$ cat src/rtl/lcd_pkg.sv
// Shared types, command constants and helpers for the HD44780-style LCD write engine.
package lcd_pkg;

    typedef enum logic [2:0] {
        StPwrup,
        StInit,
        StIdle,
        StSetup,
        StPulse,
        StHold,
        StWait
    } lcd_state_e;

    localparam logic [7:0] CMD_FUNCSET_8B2L = 8'h38;
    localparam logic [7:0] CMD_DISP_ON      = 8'h0C;
    localparam logic [7:0] CMD_CLEAR        = 8'h01;
    localparam logic [7:0] CMD_ENTRY_INC    = 8'h06;

    localparam int unsigned INIT_LEN = 6;

    // Clear (0x01) and return-home (0x02/0x03) need the long execution wait.
    function automatic logic is_long_cmd(input logic rs, input logic [7:0] data);
        return !rs && ((data == CMD_CLEAR) || (data[7:1] == 7'b0000001));
    endfunction

    function automatic logic [7:0] init_rom(input logic [2:0] idx);
        logic [7:0] byte_v;
        case (idx)
            3'd0, 3'd1, 3'd2: byte_v = CMD_FUNCSET_8B2L;
            3'd3:             byte_v = CMD_DISP_ON;
            3'd4:             byte_v = CMD_CLEAR;
            default:          byte_v = CMD_ENTRY_INC;
        endcase
        return byte_v;
    endfunction

    function automatic int unsigned max_u(input int unsigned a, input int unsigned b);
        return (a > b) ? a : b;
    endfunction

endpackage

$ cat src/rtl/lcd_delay_timer.sv
// Loadable down-counter shared by every timed state; done flags the last cycle of a state.
module lcd_delay_timer #(
    parameter int unsigned W         = 20,
    parameter int unsigned RESET_VAL = 1
) (
    input  logic         clk,
    input  logic         rst,
    input  logic         i_load,
    input  logic [W-1:0] i_load_val,
    output logic         o_done
);

    logic [W-1:0] r_count;

    // Saturates at 1 so an idle timer keeps reporting done without wrapping.
    always_ff @(posedge clk or posedge rst) begin
        if (rst) begin
            r_count <= W'(RESET_VAL);
        end else if (i_load) begin
            r_count <= i_load_val;
        end else if (r_count > W'(1)) begin
            r_count <= r_count - W'(1);
        end
    end

    assign o_done = (r_count == W'(1));

endmodule

$ cat src/rtl/lcd_bus_writer.sv
// HD44780 8-bit parallel write engine: power-up init, then one byte per valid/ready handshake
// with setup, enable pulse, hold and command execution delay.
module lcd_bus_writer
    import lcd_pkg::*;
#(
    parameter int unsigned T_POWERUP = 750000,
    parameter int unsigned T_INIT1   = 205000,
    parameter int unsigned T_SETUP   = 4,
    parameter int unsigned T_EN_HIGH = 25,
    parameter int unsigned T_HOLD    = 5,
    parameter int unsigned T_CMD     = 2000,
    parameter int unsigned T_CLEAR   = 82000
) (
    input  logic       clk,
    input  logic       rstBt,
    input  logic       in_valid,
    input  logic       in_rs,
    input  logic [7:0] in_data,
    output logic       in_ready,
    output logic       init_done,
    output logic [7:0] LCD,
    output logic       RS,
    output logic       RW,
    output logic       en
);

    localparam int unsigned MAX_T = max_u(max_u(max_u(T_POWERUP, T_INIT1),
                                                max_u(T_SETUP, T_EN_HIGH)),
                                          max_u(max_u(T_HOLD, T_CMD), T_CLEAR));
    localparam int unsigned CNT_W = $clog2(MAX_T + 1);
    localparam logic [2:0]  INIT_END = 3'(INIT_LEN);

    lcd_state_e       r_state;
    logic [2:0]       r_init_idx;
    logic             r_init_done;
    logic             r_in_ready;
    logic [7:0]       r_lcd;
    logic             r_rs;
    logic             r_en;

    lcd_state_e       w_state_d;
    logic [2:0]       w_init_idx_d;
    logic             w_init_done_d;
    logic [7:0]       w_lcd_d;
    logic             w_rs_d;
    logic             w_start_init;
    logic             w_load;
    logic [CNT_W-1:0] w_load_val;
    logic [CNT_W-1:0] w_exec_delay;
    logic             w_done;

    lcd_delay_timer #(
        .W         (CNT_W),
        .RESET_VAL (T_POWERUP)
    ) u_timer (
        .clk        (clk),
        .rst        (rstBt),
        .i_load     (w_load),
        .i_load_val (w_load_val),
        .o_done     (w_done)
    );

    // r_init_idx already points past the byte in flight, so 1 means ROM entry 0.
    always_comb begin
        if (!r_init_done && (r_init_idx == 3'd1)) begin
            w_exec_delay = CNT_W'(T_INIT1);
        end else if (is_long_cmd(r_rs, r_lcd)) begin
            w_exec_delay = CNT_W'(T_CLEAR);
        end else begin
            w_exec_delay = CNT_W'(T_CMD);
        end
    end

    // INIT is resolved in the same cycle it is entered, so ROM bytes cost no extra cycle.
    always_comb begin
        w_state_d    = r_state;
        w_init_idx_d = r_init_idx;
        w_lcd_d      = r_lcd;
        w_rs_d       = r_rs;
        w_start_init = 1'b0;
        w_load       = 1'b0;
        w_load_val   = CNT_W'(T_SETUP);

        unique case (r_state)
            StPwrup: begin
                if (w_done) w_start_init = 1'b1;
            end
            StInit: begin
                w_start_init = 1'b1;
            end
            StIdle: begin
                if (in_valid && r_in_ready) begin
                    w_lcd_d    = in_data;
                    w_rs_d     = in_rs;
                    w_state_d  = StSetup;
                    w_load     = 1'b1;
                    w_load_val = CNT_W'(T_SETUP);
                end
            end
            StSetup: begin
                if (w_done) begin
                    w_state_d  = StPulse;
                    w_load     = 1'b1;
                    w_load_val = CNT_W'(T_EN_HIGH);
                end
            end
            StPulse: begin
                if (w_done) begin
                    w_state_d  = StHold;
                    w_load     = 1'b1;
                    w_load_val = CNT_W'(T_HOLD);
                end
            end
            StHold: begin
                if (w_done) begin
                    w_state_d  = StWait;
                    w_load     = 1'b1;
                    w_load_val = w_exec_delay;
                end
            end
            StWait: begin
                if (w_done) begin
                    if (r_init_idx != INIT_END) begin
                        w_start_init = 1'b1;
                    end else begin
                        w_state_d = StIdle;
                    end
                end
            end
            default: begin
                w_state_d = StPwrup;
            end
        endcase

        if (w_start_init) begin
            w_lcd_d      = init_rom(r_init_idx);
            w_rs_d       = 1'b0;
            w_init_idx_d = r_init_idx + 3'd1;
            w_state_d    = StSetup;
            w_load       = 1'b1;
            w_load_val   = CNT_W'(T_SETUP);
        end
    end

    assign w_init_done_d = r_init_done || (w_state_d == StIdle);

    always_ff @(posedge clk or posedge rstBt) begin
        if (rstBt) begin
            r_state     <= StPwrup;
            r_init_idx  <= 3'd0;
            r_init_done <= 1'b0;
            r_in_ready  <= 1'b0;
            r_lcd       <= 8'h00;
            r_rs        <= 1'b0;
            r_en        <= 1'b0;
        end else begin
            r_state     <= w_state_d;
            r_init_idx  <= w_init_idx_d;
            r_init_done <= w_init_done_d;
            r_in_ready  <= (w_state_d == StIdle) && w_init_done_d;
            r_lcd       <= w_lcd_d;
            r_rs        <= w_rs_d;
            r_en        <= (w_state_d == StPulse);
        end
    end

    assign in_ready  = r_in_ready;
    assign init_done = r_init_done;
    assign LCD       = r_lcd;
    assign RS        = r_rs;
    assign RW        = 1'b0;
    assign en        = r_en;

endmodule
$ cat config.mk
export PLATFORM = ihp-sg13g2
export DESIGN_NAME = lcd_bus_writer
export DESIGN_NICKNAME = d
export VERILOG_FILES = /design/src/rtl/lcd_pkg.sv /design/src/rtl/lcd_delay_timer.sv /design/src/rtl/lcd_bus_writer.sv
export SDC_FILE = /design/constraint.sdc
export NUM_CORES = 1
export LEC_CHECK = 0
export BUFFER_PORTS_ARGS = -buffer_cell sg13g2_buf_2
export CAP_MARGIN = 20
export CORE_ASPECT_RATIO = 1.1
export CORE_MARGIN = 20
export CORE_UTILIZATION = 50
export CTS_BUF_LIST = sg13g2_buf_4
export CTS_CLUSTER_DIAMETER = 60
export CTS_CLUSTER_SIZE = 4
export DETAILED_ROUTE_END_ITERATION = 8
export GPL_TIMING_DRIVEN = 1
export PLACE_DENSITY = 0.7
export SLEW_MARGIN = 20
export SYNTH_ARGS = -nofsm -noshare
export SYNTH_HDL_FRONTEND = slang
export SYNTH_HIERARCHICAL = 1
export SYNTH_SLANG_ARGS = --single-unit
$ cat constraint.sdc
create_clock -name clk -period 1.95 [get_ports clk]
set_input_delay 0.0975 -clock clk [delete_from_list [all_inputs] [get_ports clk]]
set_output_delay 0.0975 -clock clk [all_outputs]
set_load 0.03 [all_outputs]
[Word level (Yosys, flattened, before mapping)]
Index checks and enable logic that the tools add are counted.
Storage, ports and cells
  bits in registers: 38
  bits in latches: 0
  bits in writable memories: 0
  bits in read-only memories: 0
  input port bits: 12
  output and inout port bits: 13
  memories kept: 0
Operators by class
  add/sub/neg operators: 2
  multiply operators: 0
  divide/modulo/power cells: 0
  order comparisons: 1
  equality and inequality tests: 16
  shift-type cells: 0
  mux-type cells: 31
  bitwise gates (word level): 0
  reduce and logical (&&, ||, !) cells: 17
Operators with widths (number)
  20-bit 2-to-1 mux: 4
  20-bit one-hot mux with 3 select lines: 1
  8-bit 2-to-1 mux: 3
  3-bit 2-to-1 mux: 7
  20-bit by 1-bit == test with 1-bit output (second input constant): 1
  20-bit by 1-bit > comparator with 1-bit output (second input constant): 1
  20-bit by 1-bit subtractor with 20-bit output (second input constant): 1
  18-bit 2-to-1 mux: 1
  3-bit one-hot mux with 6 select lines: 1
  6-bit one-hot mux with 3 select lines: 1
  17-bit 2-to-1 mux: 1
  3-bit by 2-bit == test with 1-bit output (second input constant): 5
  3-bit == test (second input constant): 5
  1-bit 2-to-1 mux: 9
  8-bit by 1-bit == test with 1-bit output (second input constant): 1
  7-bit by 1-bit == test with 1-bit output (second input constant): 1
  3-bit by 1-bit == test with 1-bit output (second input constant): 2
  3-bit zero test: 2
  2-bit nonzero test: 3
  3-bit OR reduction: 2
  5-bit 2-to-1 mux: 1
  1-bit logical AND: 4
  3-bit by 1-bit adder with 3-bit output (second input constant): 1
  3-bit != test (second input constant): 1
  6 further kinds: 8

[Longest topological paths before layout]
Gate-level depths: netlist of the first run.
  word-level depth: 9
  gate-level depth with buffers: 15
  depth with buffers taken out: 12

[Cells and area by module]
The synthesis of the first run kept the hierarchy.
By module, submodules not included
  lcd_delay_timer: instances 1, cells each 150, area an instance 2271.4 um^2
  lcd_bus_writer: instances 1, cells each 125, area an instance 1966.8 um^2

[Worst setup path before layout of the first run]
OpenSTA, ideal clock, no wires.
  path kind: flip-flop to flip-flop
  from: reg u_timer.r_count[8]
  to: reg u_timer.r_count[2]
  library setup time: 117 ps
  arrival time: 1676 ps
  path slack: 156 ps
  cell stages (with the launch flop): 15
  path through: dfrbpq_1 > nor2b_2 > and2_1 > buf_1 > nand2_1 > nor4_1 > buf_4 > inv_1 > a21oi_1 > or2_1 > a21o_1 > buf_8 > buf_1 > buf_1 > a21o_1
On the way
  word-level cells in the longest chain between the ends: 5
  elaborated cells on any way between the ends: 13
  those cells by class: order compare: 1; eq/ne: 1; mux: 10; reduce/logical: 1
RTL lines
  from (decl): RTL line lcd_delay_timer.sv:13  | logic [W-1:0] r_count;
  from (signal assigned): RTL line lcd_delay_timer.sv:18  | r_count <= W'(RESET_VAL);
  from (signal assigned): RTL line lcd_delay_timer.sv:20  | r_count <= i_load_val;
  from (signal assigned): RTL line lcd_delay_timer.sv:22  | r_count <= r_count - W'(1);
  20-bit by 1-bit == test with 1-bit output *: RTL line lcd_delay_timer.sv:26  | assign o_done = (r_count == W'(1));
  net w_done: RTL line lcd_bus_writer.sv:50  | logic w_done;
  1-bit 2-to-1 mux, on equally long branches
  1-bit one-hot mux with 3 select lines / 1-bit one-hot mux with 2 select lines (equally long branches): RTL line lcd_bus_writer.sv:84  | unique case (r_state)
  1-bit 2-to-1 mux *: RTL line lcd_bus_writer.sv:135  | if (w_start_init) begin
  net w_load: RTL line lcd_bus_writer.sv:47  | logic w_load;
  20-bit 2-to-1 mux / 2-bit nonzero test (equally long branches)
Mark *: on every way through the listed nets, which the timed path passes. The rest lies on a longest branch.
A chain may end at the register's enable or synchronous reset.

[Worst setup path after layout of the first run]
  from: reg u_timer.r_count[7]
  to: reg u_timer.r_count[10]
The elaborated chain is that of the path after synthesis.

==> summary.md, run 1 <==
| Metric | Value |
|---|---|
| Worst EP required | `2050 ps` |
| Htree depth | `3` |
| Dpl cells | `317` |
| Area of the multi-input gates | `2110 um^2` |
| Max-slew violations | `0` |
| Final std cells w/o fill | `329` |
| Kind of critical path | `register to register` |
| FF-to-FF Start | `u_timer/r_count[7]$_DFFE_PP1P_` |
| Syn avg cell area | `15.4 um^2` |
| Row count | `24` |
| Crit. End Element | `register` |
| Yosys top cell area share | `43.9%` |
| DP Area | `4530 um^2` |
| Final period utilization | `90.1%` |
| GR Util All Layers | `6.30%` |
| Commonest non-fill, non-tap cell in the layout | `dfrbpq_1` |
| Seq cells post-synth | `38` |
| GPL Wtd Cong | `0.493` |
| Largest area contributor in the netlist | `dfrbpq_1` |
| Hold violation count in the final report | `0` |
| Post-DP HPWL | `5.69 mm` |
| Largest net degree at the start of global routing | `9` |
| Hold EP | `RS$_DFFE_PP0P_` |
| Fmax | `569 MHz` |
| Max cap viols | `0` |
| Reg-to-Reg End | `u_timer/r_count[10]$_DFFE_PP0P_` |
| Main synth FF type | `dfrbpq_1` |
| Worst Path Max Fanout | `7` |
| Worst-skew pair later-pin latency | `230 ps` |
| Worst EP arrival | `1860 ps` |
| Post-route cell area | `4700 um^2` |
| DRT Pass-1 Iters | `4` |
| Synth area leaders | `dfrbpq_1, o21ai_1, mux2_1` |
| Vias/cell | `6.27` |
| Status | `finished, final reports clean` |
| Post-synth cell types | `37` |
| PD cells | `549 nW/um^2` |
| Relative slew slack | `82.0%` |
| Chip height | `137 um` |
| Vias | `2062` |
| Fillers | `433` |
| Nets | `341` |
| Post-synthesis instance area | `4240 um^2` |
| Post-Route Setup TNS | `0 ps` |
| Most frequent cells in the layout | `dfrbpq_1, nand2_1, buf_1, o21ai_1, buf_2` |
| Global-route wire length before repair | `12.0 mm` |
| Share of cells above drive strength 1 | `12.8%` |
| Clock Skew | `4.93 ps` |
| Cell chosen for the clock root | `buf_4` |
| CP Launch Type | `register` |
| Maximum clock path buffer count | `2` |
| Final ANT Viol Nets | `0` |
| R2R depth | `11` |
| Tap cell count | `0` |
| Initial Utilization | `53.5%` |
| Total CTS buffers | `9` |
| Worst reg2reg setup slack | `190 ps` |
| Setup ws final | `192 ps` |
| Routed length per instance | `22.6 um` |
| Setup WS pre-CTS | `106 ps` |
| Initial antenna violation count | `0` |
| Worst Tran Pin Value | `450 ps` |
| Worst hold start | `in_rs` |
| Worst-path clk slew | `40 ps` |
| DR iter-0 viols | `90` |
| Worst hold path type | `primary input to register` |
| Final wirelength | `7.44 mm` |
| P_leak | `223 nW` |
| Number of global-route vias before repair | `2049` |
| Ys Warns | `4` |
| Layout area overhead | `11.0%` |
| Die area | `17500 um^2` |
| Core ar. | `7930 um^2` |
| Antenna Cells | `0` |
| Die X | `128 um` |
| GR Overflow Total | `0` |
| Endpoints failing setup | `0` |
| CTS sink count | `38` |
| Pins over their fanout limit | `0` |
| RSZ-0062 raised after global routing | `false` |
| Hold path depth | `3` |
| Register Area | `1860 um^2` |
| I/O pin count | `25` |
| Synth Instances | `275` |
| Worst IR Drop VDD | `3.66 mV` |
| Port bufs | `23` |
| Sequential share of the synthesized area | `43.9%` |
| DRC | `0` |
| Fin crit period | `1760 ps` |
| CTS tree | `done` |
==> power breakdown <==
part           total [mW]  switching, mW  internal [mW]
clock network       0.350          0.177          0.172
logic               0.671          0.348          0.324
registers            1.56          0.172           1.39
total                2.58          0.697           1.89
==> cells in the mapped netlist (2+ instances only) <==
library cell,instances
nor4_2,2
nand3_1,11
nor4_1,6
buf_4,3
buf_2,2
and3_1,6
nand2_1,25
or3_1,2
xor2_1,5
nand3b_1,7
or4_1,4
nor2_1,18
dfrbpq_1,38
buf_1,7
nand2b_1,12
mux2_1,11
a21oi_1,9
inv_1,20
xnor2_1,3
a22oi_1,7
a21o_1,8
nor2b_1,7
nor3_1,9
buf_8,2
o21ai_1,23
and2_1,7
or2_1,5
nand4_1,7
==> metal layers <==
layer   track usage [%]  vias up  wire length [um]
Metal2             16.7      938              4190
Metal5                0        -                 0
Metal3             9.42       40              3060
Metal4                0        0               194
Metal1                -     1084                 -
==> registers in the layout, summed over array words and instances, names as in the netlist <==
register,flops
u_timer/r_count,20
init_done,1
r_init_idx,3
in_ready,1
r_state,3
RS,1
en,1
LCD,8
==> repair_timing <==
item                                    4_1_cts  5_1_grt
setup buffers                                 0        0
endpoints found under the setup margin        0       19
hold buffers                                  0        1
resized for setup                             0        1
hold endpoints to repair                      0        1
==> worst max path at each step <==
stage               slack (ps)                            start                              end  cells after the start
floorplan                  160   u_timer/r_count[8]$_DFFE_PP1P_   u_timer/r_count[2]$_DFFE_PP0P_                     14
global placement           170  u_timer/r_count[13]$_DFFE_PP1P_   u_timer/r_count[9]$_DFFE_PP0P_                     12
detailed placement         110  u_timer/r_count[13]$_DFFE_PP1P_   u_timer/r_count[9]$_DFFE_PP0P_                     12
CTS                         70  u_timer/r_count[13]$_DFFE_PP1P_  u_timer/r_count[10]$_DFFE_PP0P_                     11
global route                10   u_timer/r_count[8]$_DFFE_PP1P_  u_timer/r_count[10]$_DFFE_PP0P_                     12
finish                     190   u_timer/r_count[7]$_DFFE_PP1P_  u_timer/r_count[10]$_DFFE_PP0P_                     11
==> kinds of logic after synthesis <==
group | Yosys count | share of synthesized area, %
multiplexers | 11 | 4.71
AND/OR/NAND/NOR | 134 | 30.4
buffers and inverters | 34 | 6.34
XOR/XNOR | 8 | 2.74
flip-flops | 38 | 43.9
AO/OA/AOI/OAI | 49 | 11.7
other | 1 | 0.171
==> layout make-up <==
cell class | instances | share of cell area [%]
clock buffer | 9 | 2.78
clock inverter | 2 | 0.231
inverter | 20 | 2.31
multi-input combinational | 202 | 44.9
sequential | 38 | 39.6
tie | 8 | 1.23
timing repair buffer | 50 | 8.95
==> critical path, stage by stage, from the launching register on <==
cell,delay [ps]
dfrbpq_1,210
nor2b_1,180
nand3_1,140
nor4_2,250
inv_1,90
a21oi_1,70
or2_1,80
a21o_1,100
buf_1,160
buf_1,160
or2_1,120
o21ai_1,70
==> metrics by stage <==
step	power [mW]	utilization [%]	hold WS, ps
2_1_floorplan	2.05	-	193
5_1_grt	2.72	59.3	0.983
3_3_place_gp	2.22	57.2	257
4_1_cts	2.59	59.0	11.8
6_report	2.58	59.3	26.5
3_5_place_dp	2.23	57.2	262
(Power assumes the default switching activity.)
==> inputs of run 2 (changes only) <==
Settings changed: ABC_CLOCK_PERIOD_IN_PS set to 1700, RECOVER_POWER set to 25.
Clock period 1.95 ns to 1.7 ns, I/O delays scaled along.
==> run 2 against run 1 <==
  * Design area grew 3.0%
  * Register-to-register slack got worse by 60 ps
  * Critical path depth shrank 3
  * Routed wire length grew 2.7%
  * Critical endpoint is now LCD[2]$_DFFE_PP0P_
  * Largest power group unchanged
==> summary.md, run 2 (synthesized netlist as in run 1, its figures left out) <==
| Metric | Value |
|---|---|
| Tap cell count | `0 (unchanged)` |
| Die area | `17500 um^2 (unchanged)` |
| Worst-path clk slew | `40 ps (about the same)` |
| Routed length per instance | `22.3 um (was 22.6 um)` |
| Fmax | `638 MHz (was 569 MHz)` |
| Hold path depth | `3 (unchanged)` |
| Chip height | `137 um (unchanged)` |
| DRT Pass-1 Iters | `4 (unchanged)` |
| Max FFs per register | `20 (unchanged)` |
| I/O pin count | `25 (unchanged)` |
| Hold EP | `LCD[7]$_DFFE_PP0P_ (was RS$_DFFE_PP0P_)` |
| RSZ-0062 raised after global routing | `false (unchanged)` |
| Status | `finished, final reports clean (unchanged)` |
| DR iter-0 viols | `123 (was 90)` |
| Metal2 wire length | `4.32 mm (was 4.19 mm)` |
| Share of cells above drive strength 1 | `15.2% (was 12.8%)` |
| Post-DP HPWL | `5.79 mm (was 5.69 mm)` |
| Row count | `24 (unchanged)` |
| P_leak | `215 nW (was 223 nW)` |
| Worst hold start | `in_data[7] (was in_rs)` |
| Pins over their fanout limit | `0 (unchanged)` |
| Crit. End Element | `register (unchanged)` |
| Commonest non-fill, non-tap cell in the layout | `dfrbpq_1 (unchanged)` |
| Port bufs | `23 (unchanged)` |
| Largest net degree at the start of global routing | `9 (unchanged)` |
| Die X | `128 um (unchanged)` |
| Worst-skew pair later-pin latency | `230 ps (about the same)` |
| CP Launch Type | `register (unchanged)` |
| Endpoints failing setup | `0 (unchanged)` |
| Final core utilization | `61.1% (was 59.3%)` |
| Worst reg2reg setup slack | `130 ps (was 190 ps)` |
| Global-route wire length before repair | `11.9 mm (was 12.0 mm)` |
| Max cap viols | `0 (unchanged)` |
| Most frequent cells in the layout | `dfrbpq_1, buf_1, buf_2, nand2_1, o21ai_1 (was dfrbpq_1, nand2_1, buf_1, o21ai_1, buf_2)` |
| Final ANT Viol Nets | `0 (unchanged)` |
| Max-slew violations | `0 (unchanged)` |
| Largest register by flop count | `u_timer/r_count (unchanged)` |
| GPL Wtd Cong | `0.492 (was 0.493)` |
| Worst Tran Pin Value | `471 ps (was 450 ps)` |
| Vias | `2094 (was 2062)` |
| DRC | `0 (unchanged)` |
| Nets | `354 (was 341)` |
| Core ar. | `7930 um^2 (unchanged)` |
| Total CTS buffers | `9 (unchanged)` |
| Worst Path Max Fanout | `7 (unchanged)` |
| CTS sink count | `38 (unchanged)` |
| FF-to-FF Start | `u_timer/r_count[14]$_DFFE_PP1P_ (was u_timer/r_count[7]$_DFFE_PP1P_)` |
| Worst IR Drop VDD | `4.49 mV (was 3.66 mV)` |
| Final wirelength | `7.64 mm (was 7.44 mm)` |
| Maximum clock path buffer count | `2 (unchanged)` |
| CTS tree | `done (unchanged)` |
| PD cells | `621 nW/um^2 (was 549 nW/um^2)` |
| Metal4 Routed Length | `271 um (was 194 um)` |
| Worst hold path type | `primary input to register (unchanged)` |
| Initial antenna violation count | `0 (unchanged)` |
| Kind of critical path | `register to register (unchanged)` |
| Relative slew slack | `81.2% (was 82.0%)` |
| Htree depth | `3 (unchanged)` |
| Antenna Cells | `0 (unchanged)` |
| Clock Skew | `6.55 ps (was 4.93 ps)` |
| Metal3 WL | `3.04 mm (was 3.06 mm)` |
| Layout area overhead | `14.3% (was 11.0%)` |
| Final period utilization | `92.3% (was 90.1%)` |
| Worst EP required | `1810 ps (was 2050 ps)` |
| Reg-to-Reg End | `LCD[2]$_DFFE_PP0P_ (was u_timer/r_count[10]$_DFFE_PP0P_)` |
| Hold violation count in the final report | `0 (unchanged)` |
| GR Util All Layers | `6.19% (was 6.30%)` |
| R2R depth | `8 (was 11)` |
| Cell chosen for the clock root | `buf_4 (unchanged)` |
| Worst EP arrival | `1670 ps (was 1860 ps)` |
| GR Overflow Total | `0 (unchanged)` |
| Number of global-route vias before repair | `2001 (was 2049)` |
| Fin crit period | `1570 ps (was 1760 ps)` |
| Initial Utilization | `53.5% (unchanged)` |
| Post-Route Setup TNS | `0 ps (unchanged)` |
| Vias/cell | `6.12 (was 6.27)` |
[run 2: cell type report]
| class | instances | area [um^2] |
|---|---|---|
| fill | 434 | 3080 |
| multi-input combinational | 202 | 2130 |
| sequential | 38 | 1860 |
| timing repair buffer | 63 | 546 |
| clock buffer | 9 | 131 |
| inverter | 20 | 109 |
| tie | 8 | 58.1 |
| clock inverter | 2 | 10.9 |
[run 2: worst max-delay path, cell delays in order (launching register included)]
cell and delay, ps:
dfrbpq_2 200, nand3b_1 110, or4_1 250, nor4_2 100, buf_2 120, buf_1 130, and4_1 260, nor2_2 120
mux2_1 160
[run 2: routing by layer]
metal / track usage, % / vias to the layer above / part of all wire, %
Metal4: 0 / 2 / 3.5
Metal5: 0 / - / 0.052
Metal3: 8.68 / 44 / 40
Metal1: - / 1107 / -
Metal2: 17.2 / 941 / 57
[run 2: what timing repair did]
item | CTS | global route
pin swaps | 0 | 4
hold endpoints to repair | 0 | 1
setup buffers | 0 | 6
hold buffers | 0 | 1
setup endpoints to repair | 3 | 29
gates resized for setup | 1 | 7
[run 2: worst max-delay path by stage]
stage	start	endpoint	slack (ps)	depth (start not counted)
final	u_timer/r_count[14]$_DFFE_PP1P_	LCD[2]$_DFFE_PP0P_	130	8
after global routing	u_timer/r_count[15]$_DFFE_PP0P_	u_timer/r_count[11]$_DFFE_PP0P_	20	12
after CTS	u_timer/r_count[14]$_DFFE_PP1P_	u_timer/r_count[11]$_DFFE_PP0P_	40	12
after detailed placement	u_timer/r_count[14]$_DFFE_PP1P_	u_timer/r_count[11]$_DFFE_PP0P_	7	12
after global placement	u_timer/r_count[14]$_DFFE_PP1P_	u_timer/r_count[14]$_DFFE_PP1P_	90	12
after floorplan	u_timer/r_count[8]$_DFFE_PP1P_	u_timer/r_count[7]$_DFFE_PP1P_	0.4	15
[run 2: through the flow]
stage	hold WS [ps]	setup slack (ps)	cells	total power [mW]	cell area [um^2]
4_1_cts	5.10	37.5	335	3.00	4750
3_5_place_dp	249	7.38	324	2.59	4600
2_1_floorplan	181	0.446	282	2.35	4310
5_1_grt	0.812	22.8	342	3.18	4840
3_3_place_gp	245	90.5	324	2.57	4600
6_report	20.2	131	342	3.01	4840
[run 2: power breakdown]
part	internal [mW]	total, mW	switching, mW
registers	1.60	1.77	0.176
logic	0.402	0.829	0.427
clock network	0.198	0.406	0.209
==> inputs of run 3 (changes only) <==
Settings changed: CELL_PAD_IN_SITES_DETAIL_PLACEMENT set to 1, CELL_PAD_IN_SITES_GLOBAL_PLACEMENT set to 1, CORE_UTILIZATION 50 to 48, PLACE_DENSITY 0.7 to unset, PLACE_DENSITY_LB_ADDON set to 0.1, RECOVER_POWER 25 to unset.
==> run 3 against run 2 <==
  * Critical path depth rose by 4
  * Register-to-register slack got worse by 20 ps
  * Clock power barely moved
  * Routed wire length rose by 13%
  * Design area rose by 2.2%
  * Worst hold slack improved by 3.5 ps
  * Sequential power barely moved
==> summary.md, run 3 (synthesized netlist as in run 1, its figures left out) <==
| Metric | Value |
|---|---|
| Final std cells w/o fill | `346 (was 342)` |
| Largest net degree at the start of global routing | `9 (unchanged)` |
| Total design power | `3.07 mW (was 3.01 mW)` |
| Number of global-route vias before repair | `2146 (was 2001)` |
| Vias | `2079 (was 2094)` |
| Tap cell count | `0 (unchanged)` |
| DRC | `0 (unchanged)` |
| I/O pin count | `25 (unchanged)` |
| Worst IR Drop VDD | `4.34 mV (was 4.49 mV)` |
| GR Overflow Total | `0 (unchanged)` |
| CTS sink count | `38 (unchanged)` |
| Worst hold path type | `primary input to register (unchanged)` |
| Status | `finished, final reports clean (unchanged)` |
| Post-DP HPWL | `6.68 mm (was 5.79 mm)` |
| Share of cells above drive strength 1 | `17.3% (was 15.2%)` |
| Fillers | `609 (was 434)` |
| Vias/cell | `6.01 (was 6.12)` |
| Htree depth | `3 (unchanged)` |
| Metal2 wire length | `5.27 mm (was 4.32 mm)` |
| Most frequent cells in the layout | `dfrbpq_1, buf_1, nand2_1, buf_2, o21ai_1 (was dfrbpq_1, buf_1, buf_2, nand2_1, o21ai_1)` |
| Initial Utilization | `50.2% (was 53.5%)` |
| Max FFs per register | `20 (unchanged)` |
| Top Metal Used | `Metal4 (was Metal5)` |
| Commonest non-fill, non-tap cell in the layout | `dfrbpq_1 (unchanged)` |
| Worst-path clk slew | `40 ps (about the same)` |
| Endpoints failing setup | `0 (unchanged)` |
| Row count | `25 (was 24)` |
| Nets | `358 (was 354)` |
| R2R depth | `12 (was 8)` |
| GR Util All Layers | `6.80% (was 6.19%)` |
| CTS tree | `done (unchanged)` |
| Worst EP arrival | `1690 ps (was 1670 ps)` |
| Worst EP required | `1800 ps (was 1810 ps)` |
| Die area | `18000 um^2 (was 17500 um^2)` |
| Max-slew violations | `0 (unchanged)` |
| CP Launch Type | `register (unchanged)` |
| Final wirelength | `8.65 mm (was 7.64 mm)` |
| Setup ws final | `113 ps (was 131 ps)` |
| Worst Path Max Fanout | `6 (was 7)` |
| Setup WS pre-CTS | `-48.4 ps (was 7.38 ps)` |
| DR iter-0 viols | `127 (was 123)` |
| Largest register by flop count | `u_timer/r_count (unchanged)` |
| Hold path depth | `3 (unchanged)` |
| Chip height | `139 um (was 137 um)` |
| Metal3 WL | `3.17 mm (was 3.04 mm)` |
| RSZ-0062 raised after global routing | `true (was false)` |
| Final ANT Viol Nets | `0 (unchanged)` |
| Die X | `130 um (was 128 um)` |
| Dpl cells | `325 (was 324)` |
| P_leak | `205 nW (was 215 nW)` |
| Fin crit period | `1590 ps (was 1570 ps)` |
| Fmax | `630 MHz (was 638 MHz)` |
| GPL Wtd Cong | `0.498 (was 0.492)` |
| Global-route wire length before repair | `13.5 mm (was 11.9 mm)` |
| Routed length per instance | `25.0 um (was 22.3 um)` |
| Layout area overhead | `16.8% (was 14.3%)` |
| Max cap viols | `0 (unchanged)` |
| Worst Tran Pin Value | `470 ps (was 471 ps)` |
| Clock Skew | `5.60 ps (was 6.55 ps)` |
| Maximum clock path buffer count | `2 (unchanged)` |
| Crit. End Element | `register (unchanged)` |
| Kind of critical path | `register to register (unchanged)` |
| Total CTS buffers | `9 (unchanged)` |
| Final period utilization | `93.4% (was 92.3%)` |
| PD cells | `619 nW/um^2 (was 621 nW/um^2)` |
| DRT Pass-1 Iters | `4 (unchanged)` |
| Relative slew slack | `81.2% (about the same)` |
| Port bufs | `23 (unchanged)` |
| Hold violation count in the final report | `0 (unchanged)` |
| Metal4 Routed Length | `213 um (was 271 um)` |
| Initial antenna violation count | `0 (unchanged)` |
| Pins over their fanout limit | `0 (unchanged)` |
| Antenna Cells | `0 (unchanged)` |
| Cell chosen for the clock root | `buf_4 (unchanged)` |
| Core ar. | `8440 um^2 (was 7930 um^2)` |
| Worst-skew pair later-pin latency | `220 ps (was 230 ps)` |
run 3: power by group:
part	switching (mW)	internal [mW]
Clock	0.207	0.198
Combinational	0.464	0.423
Sequential	0.176	1.60
Total	0.847	2.22
run 3: layout make-up:
class | count | area (um^2) | share of cell area [%]
inverter | 20 | 118 | 2.38
sequential | 38 | 1860 | 37.6
tie | 8 | 58.1 | 1.17
timing repair buffer | 67 | 628 | 12.7
multi-input combinational | 202 | 2140 | 43.3
clock inverter | 2 | 10.9 | 0.220
clock buffer | 9 | 131 | 2.64
run 3: path summary, 6_finish.rpt:
path,start,to,slack [ps]
min reg2reg,RS$_DFFE_PP0P_,RS$_DFFE_PP0P_,310
min in group asynchronous,rstBt,r_init_idx[1]$_DFFE_PP0P_,160
max reg2reg,u_timer/r_count[15]$_DFFE_PP0P_,u_timer/r_count[2]$_DFFE_PP0P_,110
max in group asynchronous,rstBt,u_timer/r_count[19]$_DFFE_PP1P_,1210
min,in_rs,RS$_DFFE_PP0P_,20
max,u_timer/r_count[15]$_DFFE_PP0P_,u_timer/r_count[2]$_DFFE_PP0P_,110
run 3: metal layers:
layer	global-route usage, %	vias to the layer above
Metal1	-	1114
Metal2	19.0	939
Metal3	9.20	26
Metal4	0	0
Metal5	0	-
run 3: stage by stage:
stage | instance area (um^2) | hold slack, ps | setup TNS (ps) | util (%)
2_1_floorplan | 4310 | 181 | 0 | -
3_3_place_gp | 4590 | 245 | 0 | 54.5
3_5_place_dp | 4590 | 252 | -62.1 | 54.5
4_1_cts | 4780 | 12.1 | 0 | 56.6
5_1_grt | 4950 | 6.05 | -40.0 | 58.7
6_report | 4950 | 23.7 | 0 | 58.7
run 3: what timing repair did:
item	in CTS	in global routing
setup buffers	1	9
pin swaps	1	8
cloned	0	0
hold buffers	0	0
setup endpoints to repair	10	28
resized for setup	6	19
run 3: worst max-delay path, stage by stage (launching register included):
cell and delay, ps:
dfrbpq_1 180, nand3b_1 140, or4_1 250, nor4_2 100
buf_2 130, inv_2 40, a21oi_2 50, or2_1 90
a21o_2 130, buf_8 110, buf_1 100, nor3_1 60
a21o_1 110
